$ cat src/rtl/req_arbiter_12.sv
// Sequential arbiter for N requesters: fixed or round-robin pick, registered one-hot grant held until release or hold timeout.
// Latency: req sampled in IDLE -> gnt next cycle; each grant is followed by a GAP and an IDLE cycle; no backpressure, waiting requesters simply hold req.
`timescale 1ns/1ps
module req_arbiter_12 #(
    parameter int N        = 12,
    parameter int IDW      = 4,
    parameter int RR_EN    = 1,
    parameter int MAX_HOLD = 16
) (
    input  logic           clk,
    input  logic           reset_n,
    input  logic [N-1:0]   req,
    output logic [N-1:0]   gnt,
    output logic [IDW-1:0] gnt_id,
    output logic           busy,
    output logic           timeout
);
    localparam int CW = (MAX_HOLD < 1) ? 1 : $clog2(MAX_HOLD + 1);
    localparam logic [CW-1:0]  HOLD_LIM = CW'(MAX_HOLD);
    localparam logic [IDW-1:0] PTR_RST  = IDW'(N - 1);
    localparam logic [N-1:0]   ONE      = {{(N-1){1'b0}}, 1'b1};

    typedef enum logic [1:0] {
        IDLE  = 2'd0,
        GRANT = 2'd1,
        GAP   = 2'd2
    } state_t;

    state_t         state, state_nxt;
    logic [N-1:0]   gnt_nxt;
    logic [IDW-1:0] gnt_id_nxt;
    logic           busy_nxt;
    logic           timeout_nxt;
    logic [IDW-1:0] ptr, ptr_nxt;
    logic [CW-1:0]  hold_cnt, hold_cnt_nxt;

    logic [N-1:0]   lo_mask;
    logic [N-1:0]   masked;
    logic [N-1:0]   search;
    logic [IDW-1:0] win;
    logic           owner_req;
    logic           expired;

    // Round-robin: indices at or below ptr are searched first (highest first);
    // if none of them request, the highest request overall wins, which is the wrapped part.
    always_comb begin
        lo_mask = '0;
        for (int i = 0; i < N; i++) begin
            lo_mask[i] = (i <= int'(ptr));
        end
        masked = req & lo_mask;
        search = ((RR_EN != 0) && (masked != '0)) ? masked : req;
        win    = '0;
        for (int i = 0; i < N; i++) begin
            if (search[i]) begin
                win = IDW'(i);
            end
        end
    end

    assign owner_req = |(req & gnt);
    assign expired   = (MAX_HOLD != 0) && (hold_cnt == HOLD_LIM);

    always_comb begin
        state_nxt    = state;
        gnt_nxt      = gnt;
        gnt_id_nxt   = gnt_id;
        busy_nxt     = busy;
        timeout_nxt  = 1'b0;
        ptr_nxt      = ptr;
        hold_cnt_nxt = hold_cnt;
        case (state)
            IDLE: begin
                if (req != '0) begin
                    state_nxt    = GRANT;
                    gnt_nxt      = ONE << win;
                    gnt_id_nxt   = win;
                    busy_nxt     = 1'b1;
                    hold_cnt_nxt = {{(CW-1){1'b0}}, 1'b1};
                    if (RR_EN != 0) begin
                        ptr_nxt = (win == '0) ? PTR_RST : (win - 1'b1);
                    end
                end
            end
            GRANT: begin
                // A release on the expiry edge counts as a normal release, so it is tested first.
                if (!owner_req || expired) begin
                    state_nxt   = GAP;
                    gnt_nxt     = '0;
                    gnt_id_nxt  = '1;
                    busy_nxt    = 1'b0;
                    timeout_nxt = owner_req;
                end else if (hold_cnt != {CW{1'b1}}) begin
                    hold_cnt_nxt = hold_cnt + 1'b1;
                end
            end
            GAP: begin
                state_nxt = IDLE;
            end
            default: begin
                state_nxt  = IDLE;
                gnt_nxt    = '0;
                gnt_id_nxt = '1;
                busy_nxt   = 1'b0;
            end
        endcase
    end

    always_ff @(posedge clk or negedge reset_n) begin
        if (!reset_n) begin
            state    <= IDLE;
            gnt      <= '0;
            gnt_id   <= '1;
            busy     <= 1'b0;
            timeout  <= 1'b0;
            ptr      <= PTR_RST;
            hold_cnt <= '0;
        end else begin
            state    <= state_nxt;
            gnt      <= gnt_nxt;
            gnt_id   <= gnt_id_nxt;
            busy     <= busy_nxt;
            timeout  <= timeout_nxt;
            ptr      <= ptr_nxt;
            hold_cnt <= hold_cnt_nxt;
        end
    end
endmodule

$ cat config.mk
export PLATFORM = ihp-sg13g2
export DESIGN_NAME = req_arbiter_12
export DESIGN_NICKNAME = d
export VERILOG_FILES = /design/src/rtl/req_arbiter_12.sv
export SDC_FILE = /design/constraint.sdc
export NUM_CORES = 1
export LEC_CHECK = 0
export ABC_AREA = 1
export BUFFER_PORTS_ARGS = -buffer_cell sg13g2_buf_2
export CORE_MARGIN = 20
export CORE_UTILIZATION = 45
export DETAILED_ROUTE_END_ITERATION = 7
export PLACE_DENSITY = 0.66
export SETUP_SLACK_MARGIN = 0.05
export SLEW_MARGIN = 10
export SYNTH_ARGS = -nofsm -noshare
export SYNTH_HDL_FRONTEND = slang
export SYNTH_SLANG_ARGS = --single-unit
$ cat constraint.sdc
create_clock -name clk -period 5 [get_ports clk]
set_input_delay 0 -clock clk [delete_from_list [all_inputs] [get_ports clk]]
set_output_delay 0 -clock clk [all_outputs]
set_load 0.01 [all_outputs]
After elaboration in Yosys (flattened, before gate mapping)

Cells that the tools add are included.

Register bits after elaboration: 29
Latch bits: 0
Bits in writable memories: 0
Memory bits (read-only): 0
Output and inout bits: 18
Word-level logic and storage cells: 75
Memories: 0

$add $sub $neg: 2
$mul: 0
Divide/modulo/power cells: 0
$lt $le $gt $ge: 11
Equal/unequal tests: 8
Shifts and indexed selects: 1
Muxes and demuxes: 31
Bitwise operators: 3
Reductions and logical operators: 12

Operator list:

| cell                   | count |
|---|---|
| $mux W4                | 10 |
| $mux W12               | 3 |
| $pmux W12 S3           | 1 |
| $and A12 B12 Y12       | 2 |
| $reduce_bool A12 Y1    | 2 |
| $le A3 B4 Y1 const A   | 4 |
| $le A4 B4 Y1 const A   | 4 |
| $mux W5                | 3 |
| $pmux W4 S3            | 1 |
| $reduce_or A12 Y1      | 1 |
| $shl A1 B4 Y12 const A | 1 |
| $pmux W5 S2            | 1 |
| $le A2 B4 Y1 const A   | 2 |
| $mux W2                | 4 |
| $ne A2 B2 Y1 const B   | 4 |
| $add A5 B1 Y5 const B  | 1 |
| $eq A5 B5 Y1 const B   | 1 |
| $mux W1                | 5 |
| $ne A5 B5 Y1 const B   | 1 |
| $le A1 B4 Y1 const A   | 1 |
| $logic_not A4 Y1       | 1 |
| $pmux W2 S2            | 1 |
| $reduce_and A2 Y1      | 2 |
| $reduce_and A4 Y1      | 1 |
| 11 further kinds       | 11 |

Depth between registers and ports, before layout

Gate-level depths: netlist of run 1.

Depth in word-level cells: 18
Gate-level depth with buffers: 23

Worst setup path before layout of run 1

No wires, ideal clock.

Path kind: reg-to-reg
Start: register ptr[3]
End: register ptr[2]
Arrival: 1556 ps
Data required time: 4882 ps
Setup slack: 3326 ps
Stages on the path, launching flop included: 19
Buffers on the path: 0
Period minus slack after synthesis: 1674 ps
Path through: dfrbpq_1 inv_8 nor2_2 nand2_1 nand2_2 nand2_2 nor2_2 nand3_1 o21ai_1 nor2_1 nand2_2 nand2_2 nand2_2 and2_2 nand3_1 nand2b_1 nand2_2 nand2_2 nand2_2

Cells in the longest elaborated chain, start to end: 17
Elaborated cells on any way between the ends: 28
Classes of those cells: add/sub (1); order compare (11); mux (13); bitwise (1); reduce/logical (2)

Ends and longest elaborated chain:

| what                                              | line | text |
|---|---|---|
| start: declaration                                | 34   | `logic [IDW-1:0] ptr, ptr_nxt;` |
| start signal: assignment                          | 124  | `ptr <= ptr_nxt;` |
| $le A1 B4 Y1, or another cell as far along        | 49   | `lo_mask[i] = (i <= int'(ptr));` |
| $and A12 B12 Y12 (*)                              | 51   | `masked = req & lo_mask;` |
| $reduce_bool A12 Y1                               | 52   | `search = ((RR_EN != 0) && (masked != '0)) ? masked : req;` |
| $mux W12 (*)                                      | 52   |  |
| $mux W1                                           | 55   | `if (search[i]) begin` |
| $mux W2 (2 in series)                             | 55   |  |
| $mux W3                                           | 55   |  |
| $mux W4 (6 in series)                             | 55   |  |
| $mux W4 (*)                                       | 55   |  |
| $sub A4 B1 Y4 or $logic_not A4 Y1 (tied branches) | 81   | `ptr_nxt = (win == '0) ? PTR_RST : (win - 1'b1);` |
| $mux W4 (*)                                       | 81   |  |

Every way passes the cells marked *; elsewhere a longest branch is shown, timed or not.
A chain may end at the register's enable or synchronous reset.

Final worst setup path of run 1

Start: register ptr[3]
End: register gnt[0]

Cells in the longest elaborated chain, start to end: 18
Elaborated cells on any way between the ends: 28
Classes of those cells: order compare (11); shift (1); mux (14); bitwise (1); reduce/logical (1)

Ends and longest elaborated chain:

| what                                       | line | text |
|---|---|---|
| $le A1 B4 Y1, or another cell as far along | 49   |  |
| $and A12 B12 Y12 (*)                       | 51   |  |
| $reduce_bool A12 Y1                        | 52   |  |
| $mux W12 (*)                               | 52   |  |
| $mux W1                                    | 55   |  |
| $mux W2 (2 in series)                      | 55   |  |
| $mux W3                                    | 55   |  |
| $mux W4 (6 in series)                      | 55   |  |
| $mux W4 (*)                                | 55   |  |
| $shl A1 B4 Y12 (*)                         | 76   | `gnt_nxt = ONE << win;` |
| $mux W12 (*)                               | 74   | `if (req != '0) begin` |
| $pmux W12 S3 (*)                           | 72   | `case (state)` |
| end signal: assignment                     | 120  | `gnt <= gnt_nxt;` |
| end: declaration                           | 13   | `output logic [N-1:0] gnt,` |

Every way passes the cells marked *; elsewhere a longest branch is shown, timed or not. The select of a mux whose other input is x is not followed.

==> results of run 1 <==
==> sequential cells by signal, indices dropped and copies added, names as in the netlist <==
register and cells:
gnt 12, gnt_id 4, hold_cnt 5, state 2
ptr 4, busy 1, timeout 1
==> cells in the mapped netlist, drive strengths merged <==
library cell	number
nor2b	5
dfrbpq	29
nor4	3
nand3b	1
nand2b	3
and2	4
inv	41
a221oi	3
nand4	7
a21oi	15
nor3	3
o21ai	20
a21o	2
mux2	1
nand3	11
a22oi	1
nor2	31
nand2	77
==> per-layer routing <==
metal	global-route usage [%]	up-vias	share of wire, %
Metal3	9.78	37	45
Metal1	-	947	-
Metal2	15.7	794	52
Metal4	0	0	2.8
Metal5	0	-	0
==> what timing repair did <==
action                                 CTS  global route
setup buffers                            0             0
hold buffers                             1             0
endpoints found under the hold margin    4             0
setup endpoints to repair                0             0
==> power breakdown <==
part | internal (mW) | switching, mW
combinational | 0.165 | 0.295
sequential | 0.434 | 0.0409
clock | 0.0674 | 0.0566
==> path summary, 6_finish.rpt <==
check / startpoint / end / cells after the start
max reg2reg: ptr[3]$_DFFE_PN1P_ / gnt[0]$_DFFE_PN0P_ / 17
max in group asynchronous: reset_n / ptr[1]$_DFFE_PN1P_ / 4
min in group asynchronous: reset_n / gnt[0]$_DFFE_PN0P_ / 2
min: req[11] / gnt[10]$_DFFE_PN0P_ / 4
min reg2reg: gnt_id[0]$_DFFE_PN1P_ / gnt_id[0]$_DFFE_PN1P_ / 2
max: ptr[3]$_DFFE_PN1P_ / gnt[0]$_DFFE_PN0P_ / 17
==> through the flow <==
step | cells | instance area [um2]
6_report | 307 | 3800
5_1_grt | 307 | 3800
4_1_cts | 307 | 3800
3_5_place_dp | 294 | 3640
3_3_place_gp | 294 | 3640
2_1_floorplan | 257 | 3320
==> logic make-up after synthesis <==
| group | Yosys count | share of synthesized area [%] |
|---|---|---|
| AND/OR/NAND/NOR | 145 | 36.8 |
| AO/OA/AOI/OAI | 41 | 12.3 |
| buffers and inverters | 41 | 7.49 |
| flip-flops | 29 | 42.8 |
| multiplexers | 1 | 0.547 |
==> critical path, stage by stage, from the launching register on <==
cell and delay [ns]:
dfrbpq_1 0.30, inv_8 0.06, nor2_2 0.11, nand2_1 0.09, nand2_2 0.05, nand2_2 0.05
nor2_2 0.06, nand3_1 0.22, o21ai_1 0.18, nor2_1 0.09, nand2_2 0.04, nand2_2 0.05
nand2_2 0.03, and2_2 0.13, nand3_1 0.16, inv_2 0.07, nand3_1 0.08, o21ai_1 0.06
==> cell type report <==
type / count / area (um2) / area share [%]
Timing Repair Buffer: 38 / 341 / 8.97
Clock inverter: 3 / 16.3 / 0.429
Sequential cell: 29 / 1420 / 37.3
Inverter: 41 / 249 / 6.53
Clock buffer: 9 / 131 / 3.43
Multi-Input combinational cell: 187 / 1650 / 43.3
==> impl_metrics.csv, run 1 <==
group,metric,value,unit
timing,fmax,0.516,GHz
pwr,ir_drop,4.74,mV
finish,finalNetCount,320,
flow_run,max_cap_violations,0,
detailed_routing,drc,0,
worst_setup_path,end_kind,"flop",
timing,drv_fanout,0,
global_route,grt_usage,6.18,%
timing,tightest_slew,0.259,ns
floorplan,dieHeight,126,um
worst_setup_path,path_max_fanout,6,
timing,drv_slew,0,
timing,period_minus_slack,1.94,ns
yosys,synthesis.nets,271,
place,hpwl,5490,um
timing,rsz0062_at_grt,"no",
global_route,overflow,0,
yosys,avgSynthCellArea,12.9,um2
finish,fill_cells,437,
yosys,synth_area_leaders,"dfrbpq_1 43%, nand2_1 14%, inv_1 5.7%",
global_route,grt_max_degree,9,
detailed_routing,wl_per_cell,22.1,um
yosys,synth_seq_cells,29,
floorplan,core-area,7110,um2
cts,clk_path_buf_depth,2,
floorplan,dieArea,15800,um2
place,dpl_worst_slack,3.08,ns
detailed_routing,ant_nets,0,
timing,hold_viol_final,0,
detailed_routing,dr_wl_metal4,187,um
floorplan,die_x,126,um
hold_path,worstHoldPathType,"input port to flop",
pwr,p_leak,219,nW
floorplan,tap_cells,0,
timing,slew_headroom,89.7,%
detailed_routing,first_iter_violations,71,
finish,antenna_cells,0,
global_route,grt_pass1_wl,10900,um
cts,htreeDepth,3,
place,portBuffers,31,
detailed_routing,drt-metal2-wl,3550,um
timing,setup_viol_count_final,0,
detailed_routing,wl_metal3,3060,um
status,status,"completed",
finish,mostFrequentLayoutCells,"63 x nand2_1, 38 x inv_1, 31 x buf_2",
yosys,syn_inst,257,
detailed_routing,vias,1778,
timing,fin_tns_setup,0,ns
detailed_routing,wirelength,6790,um
yosys,ys_warn_count,1,
worst_setup_path,reg2reg_setup_slack,3.06,ns
worst_setup_path,critical_path_class,"flop to flop",
cts,clkLatencyLatePin,0.22,ns
detailed_routing,viasPerCell,5.79,
timing,setup_ws,3.06,ns
detailed_routing,first_pass_iters,4,
worst_setup_path,cp.arrival,2.02,ns
timing,clock_skew,0.00674,ns
yosys,synth_top_cell_by_area,"dfrbpq_1",
finish,fin_util,53.5,%
timing,finalCritPeriodShare,38.8,%
global_route,antenna_found_initial,0,
cts,cts_resized,0,
finish,drive_above_1_share,22.8,%
timing,holdWs,0.118,ns
worst_setup_path,cp.required,5.08,ns
place,place_congestion,0.485,
floorplan,start_util,46.7,%
global_route,grt_pass1_vias,1824,
floorplan,rows,22,
finish,layout_commonest_cell,"nand2_1",
pwr,power_density,278,nW/um2
worst_setup_path,cp-start-kind,"flop",
yosys,yosysSeqAreaShare,42.8,%
yosys,synth.distinct_cells,26,
cts,cts_tree,"done",
pwr,total_power,1.06,mW
floorplan,io_pins,32,
yosys,yosys.area.top_type_share,42.8,%
cts,cts_root_buf,"buf_4",
finish,syn2layout_area_growth,14.7,%
cts,path_clk_slew,0.04,ns
cts,numCtsBuffers,9,
yosys,syn-cell-area,3320,um2
cts,cts_num_sinks,29,
Power figures use the tool's default switching activity.
==> run 2: changes to the inputs <==
==> constraint.sdc (replaced) <==
create_clock -name clk -period 2 [get_ports clk]
set_input_delay 0 -clock clk [delete_from_list [all_inputs] [get_ports clk]]
set_output_delay 0 -clock clk [all_outputs]
set_load 0.01 [all_outputs]
==> impl_metrics.csv, run 2 (synthesis results as in run 1) <==
group,metric,value,unit
floorplan,io_pins,32,
finish,syn2layout_area_growth,16.0,%
worst_setup_path,cp-startpoint,"ptr[3]$_DFFE_PN1P_",
timing,clock_skew,0.00667,ns
worst_setup_path,r2r-start,"ptr[3]$_DFFE_PN1P_",
pwr,total_power,2.67,mW
timing,hold_viol_final,0,
status,status,"completed",
timing,holdWs,0.115,ns
worst_setup_path,critical_path_class,"flop to flop",
worst_setup_path,cp.arrival,1.84,ns
detailed_routing,first_iter_violations,84,
detailed_routing,wl_per_cell,22.2,um
worst_setup_path,crit_chain,"inv_8, nor2_2, nand2_1, nand2_2, nand2_2, nor2_2, nand3_1, buf_4, o21ai_1, nor2_1, nand2_2, nand2_2, nand2_2, and2_2, nand3_1, inv_2, nand3_1, o21ai_1",
detailed_routing,dr_wl_metal4,184,um
global_route,grt_pass1_wl,10900,um
worst_setup_path,crit_buf_inv,3,
floorplan,tap_cells,0,
place,place_congestion,0.485,
timing,setup_ws,0.240,ns
floorplan,core-area,7110,um2
finish,finalNetCount,323,
worst_setup_path,slowest_delay,0.25,ns
worst_setup_path,cp-start-kind,"flop",
floorplan,die_x,126,um
floorplan,rows,22,
timing,period_minus_slack,1.76,ns
finish,largest_reg_flops,12,
timing,slew_headroom,89.7,%
finish,mostFrequentLayoutCells,"62 x nand2_1, 38 x inv_1, 31 x buf_2",
finish,top_regs,"gnt: 12 flops, hold_cnt: 5 flops",
timing,drv_fanout,0,
cts,clkLatencyLatePin,0.22,ns
pwr,p_leak,216,nW
timing,fin_tns_setup,0,ns
timing,setup_viol_count_final,0,
timing,rsz0062_at_grt,"no",
global_route,grt_usage,6.20,%
detailed_routing,viasPerCell,5.80,
detailed_routing,drt-metal2-wl,3570,um
worst_setup_path,crit_slowest_cell,"dfrbpq_2",
finish,antenna_cells,0,
global_route,grt_pass1_vias,1832,
worst_setup_path,end_kind,"flop",
timing,fmax,0.568,GHz
pwr,ir_drop,11.9,mV
pwr,power_density,694,nW/um2
detailed_routing,drc,0,
cts,cts_root_buf,"buf_4",
place,portBuffers,31,
floorplan,dieArea,15800,um2
worst_setup_path,path_depth,18,
worst_setup_path,cp_common_cell,"nand2_2",
cts,path_clk_slew,0.04,ns
detailed_routing,first_pass_iters,4,
finish,layout_commonest_cell,"nand2_1",
cts,numCtsBuffers,9,
finish,top_register,"gnt",
global_route,overflow,0,
global_route,antenna_found_initial,0,
place,hpwl,5490,um
place,dpl_worst_slack,0.0822,ns
flow_run,max_cap_violations,0,
worst_setup_path,reg2reg_setup_slack,0.24,ns
floorplan,start_util,46.7,%
worst_setup_path,crit_end,"gnt[0]$_DFFE_PN0P_",
cts,clk_path_buf_depth,2,
worst_setup_path,r2r-end,"gnt[0]$_DFFE_PN0P_",
worst_setup_path,r2r.worst_path.cells,18,
hold_path,worstHoldPathType,"input port to flop",
worst_setup_path,cp.required,2.08,ns
timing,drv_slew,0,
global_route,grt_max_degree,9,
worst_setup_path,crit_family,"simple AND/OR/NAND/NOR gates",
detailed_routing,vias,1799,
floorplan,dieHeight,126,um
detailed_routing,ant_nets,0,
detailed_routing,topRoutingLayerUsed,"Metal4",
detailed_routing,wl_metal3,3110,um
detailed_routing,wirelength,6870,um
cts,cts_tree,"done",
finish,drive_above_1_share,24.5,%
hold_path,min_from,"req[11]",
timing,tightest_slew,0.259,ns
cts,cts_num_sinks,29,
worst_setup_path,path_max_fanout,6,
timing,finalCritPeriodShare,88.0,%
cts,htreeDepth,3,
run 2: worst min path at each step:
stage | slack, ns | cells past startpoint | end
after floorplan | 0.1 | 0 | busy$_DFFE_PN0P_
after global placement | 0.22 | 1 | gnt_id[3]$_DFFE_PN1P_
after detailed placement | 0.22 | 1 | gnt_id[3]$_DFFE_PN1P_
after CTS | 0.11 | 4 | gnt[10]$_DFFE_PN0P_
after global routing | 0.13 | 4 | gnt[6]$_DFFE_PN0P_
final | 0.12 | 4 | gnt[10]$_DFFE_PN0P_
run 2: worst min-delay path: stages:
cell	delay (ns)
buf_2	0.08
a21oi_2	0.12
nand4_1	0.06
nand2_1	0.04
run 2: layout make-up:
class	instances	area, um2
clock buffer	9	131
clock inverter	3	16.3
fill	437	3260
inverter	41	249
multi-input combinational	187	1650
sequential	29	1430
timing repair buffer	41	370
run 2: routing by layer:
layer | track usage [%] | vias to the layer above
Metal1 | - | 953
Metal2 | 15.7 | 803
Metal3 | 9.80 | 43
Metal4 | 0 | 0
Metal5 | 0 | -
run 2: timing repair:
action                                  4_1_cts  5_1_grt
endpoints found under the hold margin         4        0
setup buffers                                 1        2
hold buffers                                  1        0
pin swaps                                     0        1
endpoints found under the setup margin        1       14
gates resized for setup                       0        5
run 2: power breakdown:
part           switching [mW]  internal, mW
sequential              0.101          1.09
combinational           0.747         0.420
clock                   0.142         0.169
run 2: per-stage QoR:
stage	std cells	area, um2	utilization (%)
finish	310	3850	54.1
global route	310	3850	54.1
CTS	308	3820	53.8
detailed placement	294	3640	51.3
global placement	294	3640	51.3
floorplan	257	3320	-
==> run 3: changes to the inputs <==
--- a/config.mk
+++ b/config.mk
@@ -5,9 +5,8 @@
 export SDC_FILE = /design/constraint.sdc
 export NUM_CORES = 1
 export LEC_CHECK = 0
-export ABC_AREA = 1
 export BUFFER_PORTS_ARGS = -buffer_cell sg13g2_buf_2
-export CORE_MARGIN = 20
+export CORE_MARGIN = 24
 export CORE_UTILIZATION = 45
 export DETAILED_ROUTE_END_ITERATION = 7
 export PLACE_DENSITY = 0.66
==> impl_metrics.csv, run 3 <==
group,metric,value,unit
status,status,"completed",
place,hpwl,6800,um
global_route,gr-usage-metal4,0.289,%
timing,hold_viol_final,0,
finish,top_register,"gnt",
cts,numCtsBuffers,9,
global_route,grt_max_degree,9,
cts,clk_path_buf_depth,2,
detailed_routing,wl_metal3,3890,um
detailed_routing,wirelength,8670,um
yosys,synth_top_cell_by_area,"dfrbpq_1",
global_route,metal2_usage,14.9,%
cts,path_clk_slew,0.04,ns
timing,setup_viol_count_final,0,
finish,antenna_cells,0,
timing,holdWs,0.0894,ns
yosys,synthesis.nets,277,
pwr,total_power,3.11,mW
timing,fmax,0.548,GHz
cts,cts_tree,"done",
pwr,ir_drop,4.35,mV
finish,mostFrequentLayoutCells,"36 x buf_2, 34 x o21ai_1, 28 x dfrbpq_1",
global_route,grt_pass1_wl,13300,um
timing,rsz0062_at_grt,"no",
yosys,yosys.area.top_type_share,39.2,%
global_route,grt_usage,6.19,%
timing,finalCritPeriodShare,91.3,%
finish,largest_reg_flops,12,
place,dpl_worst_slack,0.0725,ns
detailed_routing,dr_wl_metal4,548,um
detailed_routing,first_pass_iters,4,
yosys,ys_warn_count,1,
flow_run,max_cap_violations,0,
finish,top_regs,"gnt: 12 flops, hold_cnt: 5 flops",
worst_setup_path,critical_path_class,"flop to flop",
floorplan,tap_cells,0,
global_route,overflow,0,
timing,tightest_slew,0.313,ns
detailed_routing,wl_per_cell,26.8,um
place,portBuffers,31,
floorplan,io_pins,32,
detailed_routing,drt-metal2-wl,4170,um
timing,fin_tns_setup,0,ns
hold_path,worstHoldPathType,"input port to flop",
cts,cts_root_buf,"buf_4",
detailed_routing,drc,0,
floorplan,die_x,138,um
finish,fill_cells,462,
timing,clock_skew,0.00494,ns
global_route,busiest_layer,"Metal2",
timing,slew_headroom,87.5,%
cts,cts_num_sinks,29,
yosys,synth_area_leaders,"dfrbpq_1 39%, o21ai_1 8.5%, a21o_1 6.0%",
timing,setup_ws,0.175,ns
floorplan,dieArea,19000,um2
cts,htreeDepth,3,
yosys,syn-cell-area,3620,um2
place,place_congestion,0.525,
pwr,p_leak,240,nW
finish,finalNetCount,337,
detailed_routing,viasPerCell,6.70,
detailed_routing,first_iter_violations,268,
finish,drive_above_1_share,17.0,%
floorplan,dieHeight,138,um
yosys,synth_seq_cells,29,
global_route,antenna_found_initial,0,
yosys,synth_commonest_cells,"34 x o21ai_1, 29 x dfrbpq_1, 25 x nand2_1",
worst_setup_path,cp.arrival,1.91,ns
floorplan,rows,23,
pwr,power_density,742,nW/um2
worst_setup_path,cp-start-kind,"flop",
finish,syn2layout_area_growth,15.7,%
hold_path,holdPathStages,4,
yosys,yosysSeqAreaShare,39.2,%
yosys,syn_inst,263,
detailed_routing,ant_nets,0,
floorplan,core-area,7760,um2
yosys,avgSynthCellArea,13.8,um2
global_route,metal3_usage,9.93,%
timing,drv_fanout,0,
yosys,synth.distinct_cells,33,
worst_setup_path,r2r.worst_path.cells,10,
worst_setup_path,cp.required,2.08,ns
timing,drv_slew,0,
yosys,synth.most_common_cell,"o21ai_1",
finish,layout_commonest_cell,"buf_2",
worst_setup_path,end_kind,"flop",
floorplan,start_util,46.7,%
cts,clkLatencyLatePin,0.22,ns
timing,period_minus_slack,1.83,ns
global_route,grt_pass1_vias,2140,
yosys,synth_flop_cell,"dfrbpq_1",
worst_setup_path,path_max_fanout,7,
detailed_routing,vias,2170,
-- run 3: changes by cell type after synthesis, moves of 8 or more --
cell | previous run | this run
and2_1 | 2 | 13
nand2_1 | 63 | 25
nand2_2 | 14 | 1
o21ai_1 | 20 | 34
a21o_1 | 2 | 17
nand3_1 | 11 | 3
inv_1 | 35 | 23
a22oi_1 | 1 | 18
-- run 3: where the power goes --
group	total (mW)	internal, mW	switching, mW
clock network	0.306	0.168	0.137
registers	1.24	1.11	0.126
logic	1.56	0.633	0.930
total	3.11	1.92	1.19
-- run 3: kinds of logic after synthesis --
| group | share of synthesized area, % |
|---|---|
| buf+inv | 5.76 |
| simple gates | 26.8 |
| xor+xnor | 1.20 |
| flops | 39.2 |
| mux | 1.00 |
| compound gates | 26.0 |
-- run 3: what timing repair did --
item,CTS,global route
hold endpoints to repair,3,0
hold buffers,1,0
setup buffers,0,6
endpoints found under the setup margin,0,16
gates resized for setup,0,5
-- run 3: area by class of cell --
| cell class | count | area (um2) | share of cell area [%] |
|---|---|---|---|
| Clock inverter | 3 | 16.3 | 0.390 |
| Timing Repair Buffer | 56 | 481 | 11.5 |
| Multi-Input combinational cell | 203 | 2010 | 47.9 |
| Inverter | 24 | 132 | 3.16 |
| Sequential cell | 29 | 1420 | 33.9 |
| Clock buffer | 9 | 131 | 3.12 |
-- run 3: per-stage QoR --
step           util (%)  cell area, um2  std cells
4_1_cts            53.1            4120        318
5_1_grt            54.0            4190        324
3_3_place_gp       51.0            3960        305
3_5_place_dp       51.0            3960        305
6_report           54.0            4190        324
2_1_floorplan         -            3620        263
-- run 3: routing by layer --
layer	part of all wire (%)	vias to the layer above
Metal1	-	1078
Metal2	48	994
Metal3	45	94
Metal4	6.3	4
Metal5	0.76	-
-- run 3: final timing paths --
| path | from | to | slack, ns |
|---|---|---|---|
| max reg2reg | ptr[3]$_DFFE_PN1P_ | ptr[3]$_DFFE_PN1P_ | 0.17 |
| max | ptr[3]$_DFFE_PN1P_ | ptr[3]$_DFFE_PN1P_ | 0.17 |
| max in group asynchronous | reset_n | hold_cnt[0]$_DFFE_PN0P_ | 1.11 |
| min in group asynchronous | reset_n | gnt[4]$_DFFE_PN0P_ | 0.35 |
| min | req[10] | gnt[10]$_DFFE_PN0P_ | 0.09 |
| min reg2reg | gnt_id[0]$_DFFE_PN1P_ | gnt_id[0]$_DFFE_PN1P_ | 0.29 |
-- run 3: critical path, cell delays in order, from the launching register on --
cell	delay [ns]
dfrbpq_1	0.25
buf_1	0.16
nor2b_1	0.07
o21ai_1	0.07
nor2b_2	0.21
and4_2	0.25
a21oi_1	0.12
a221oi_1	0.19
buf_2	0.16
nand2b_2	0.09
a221oi_1	0.13
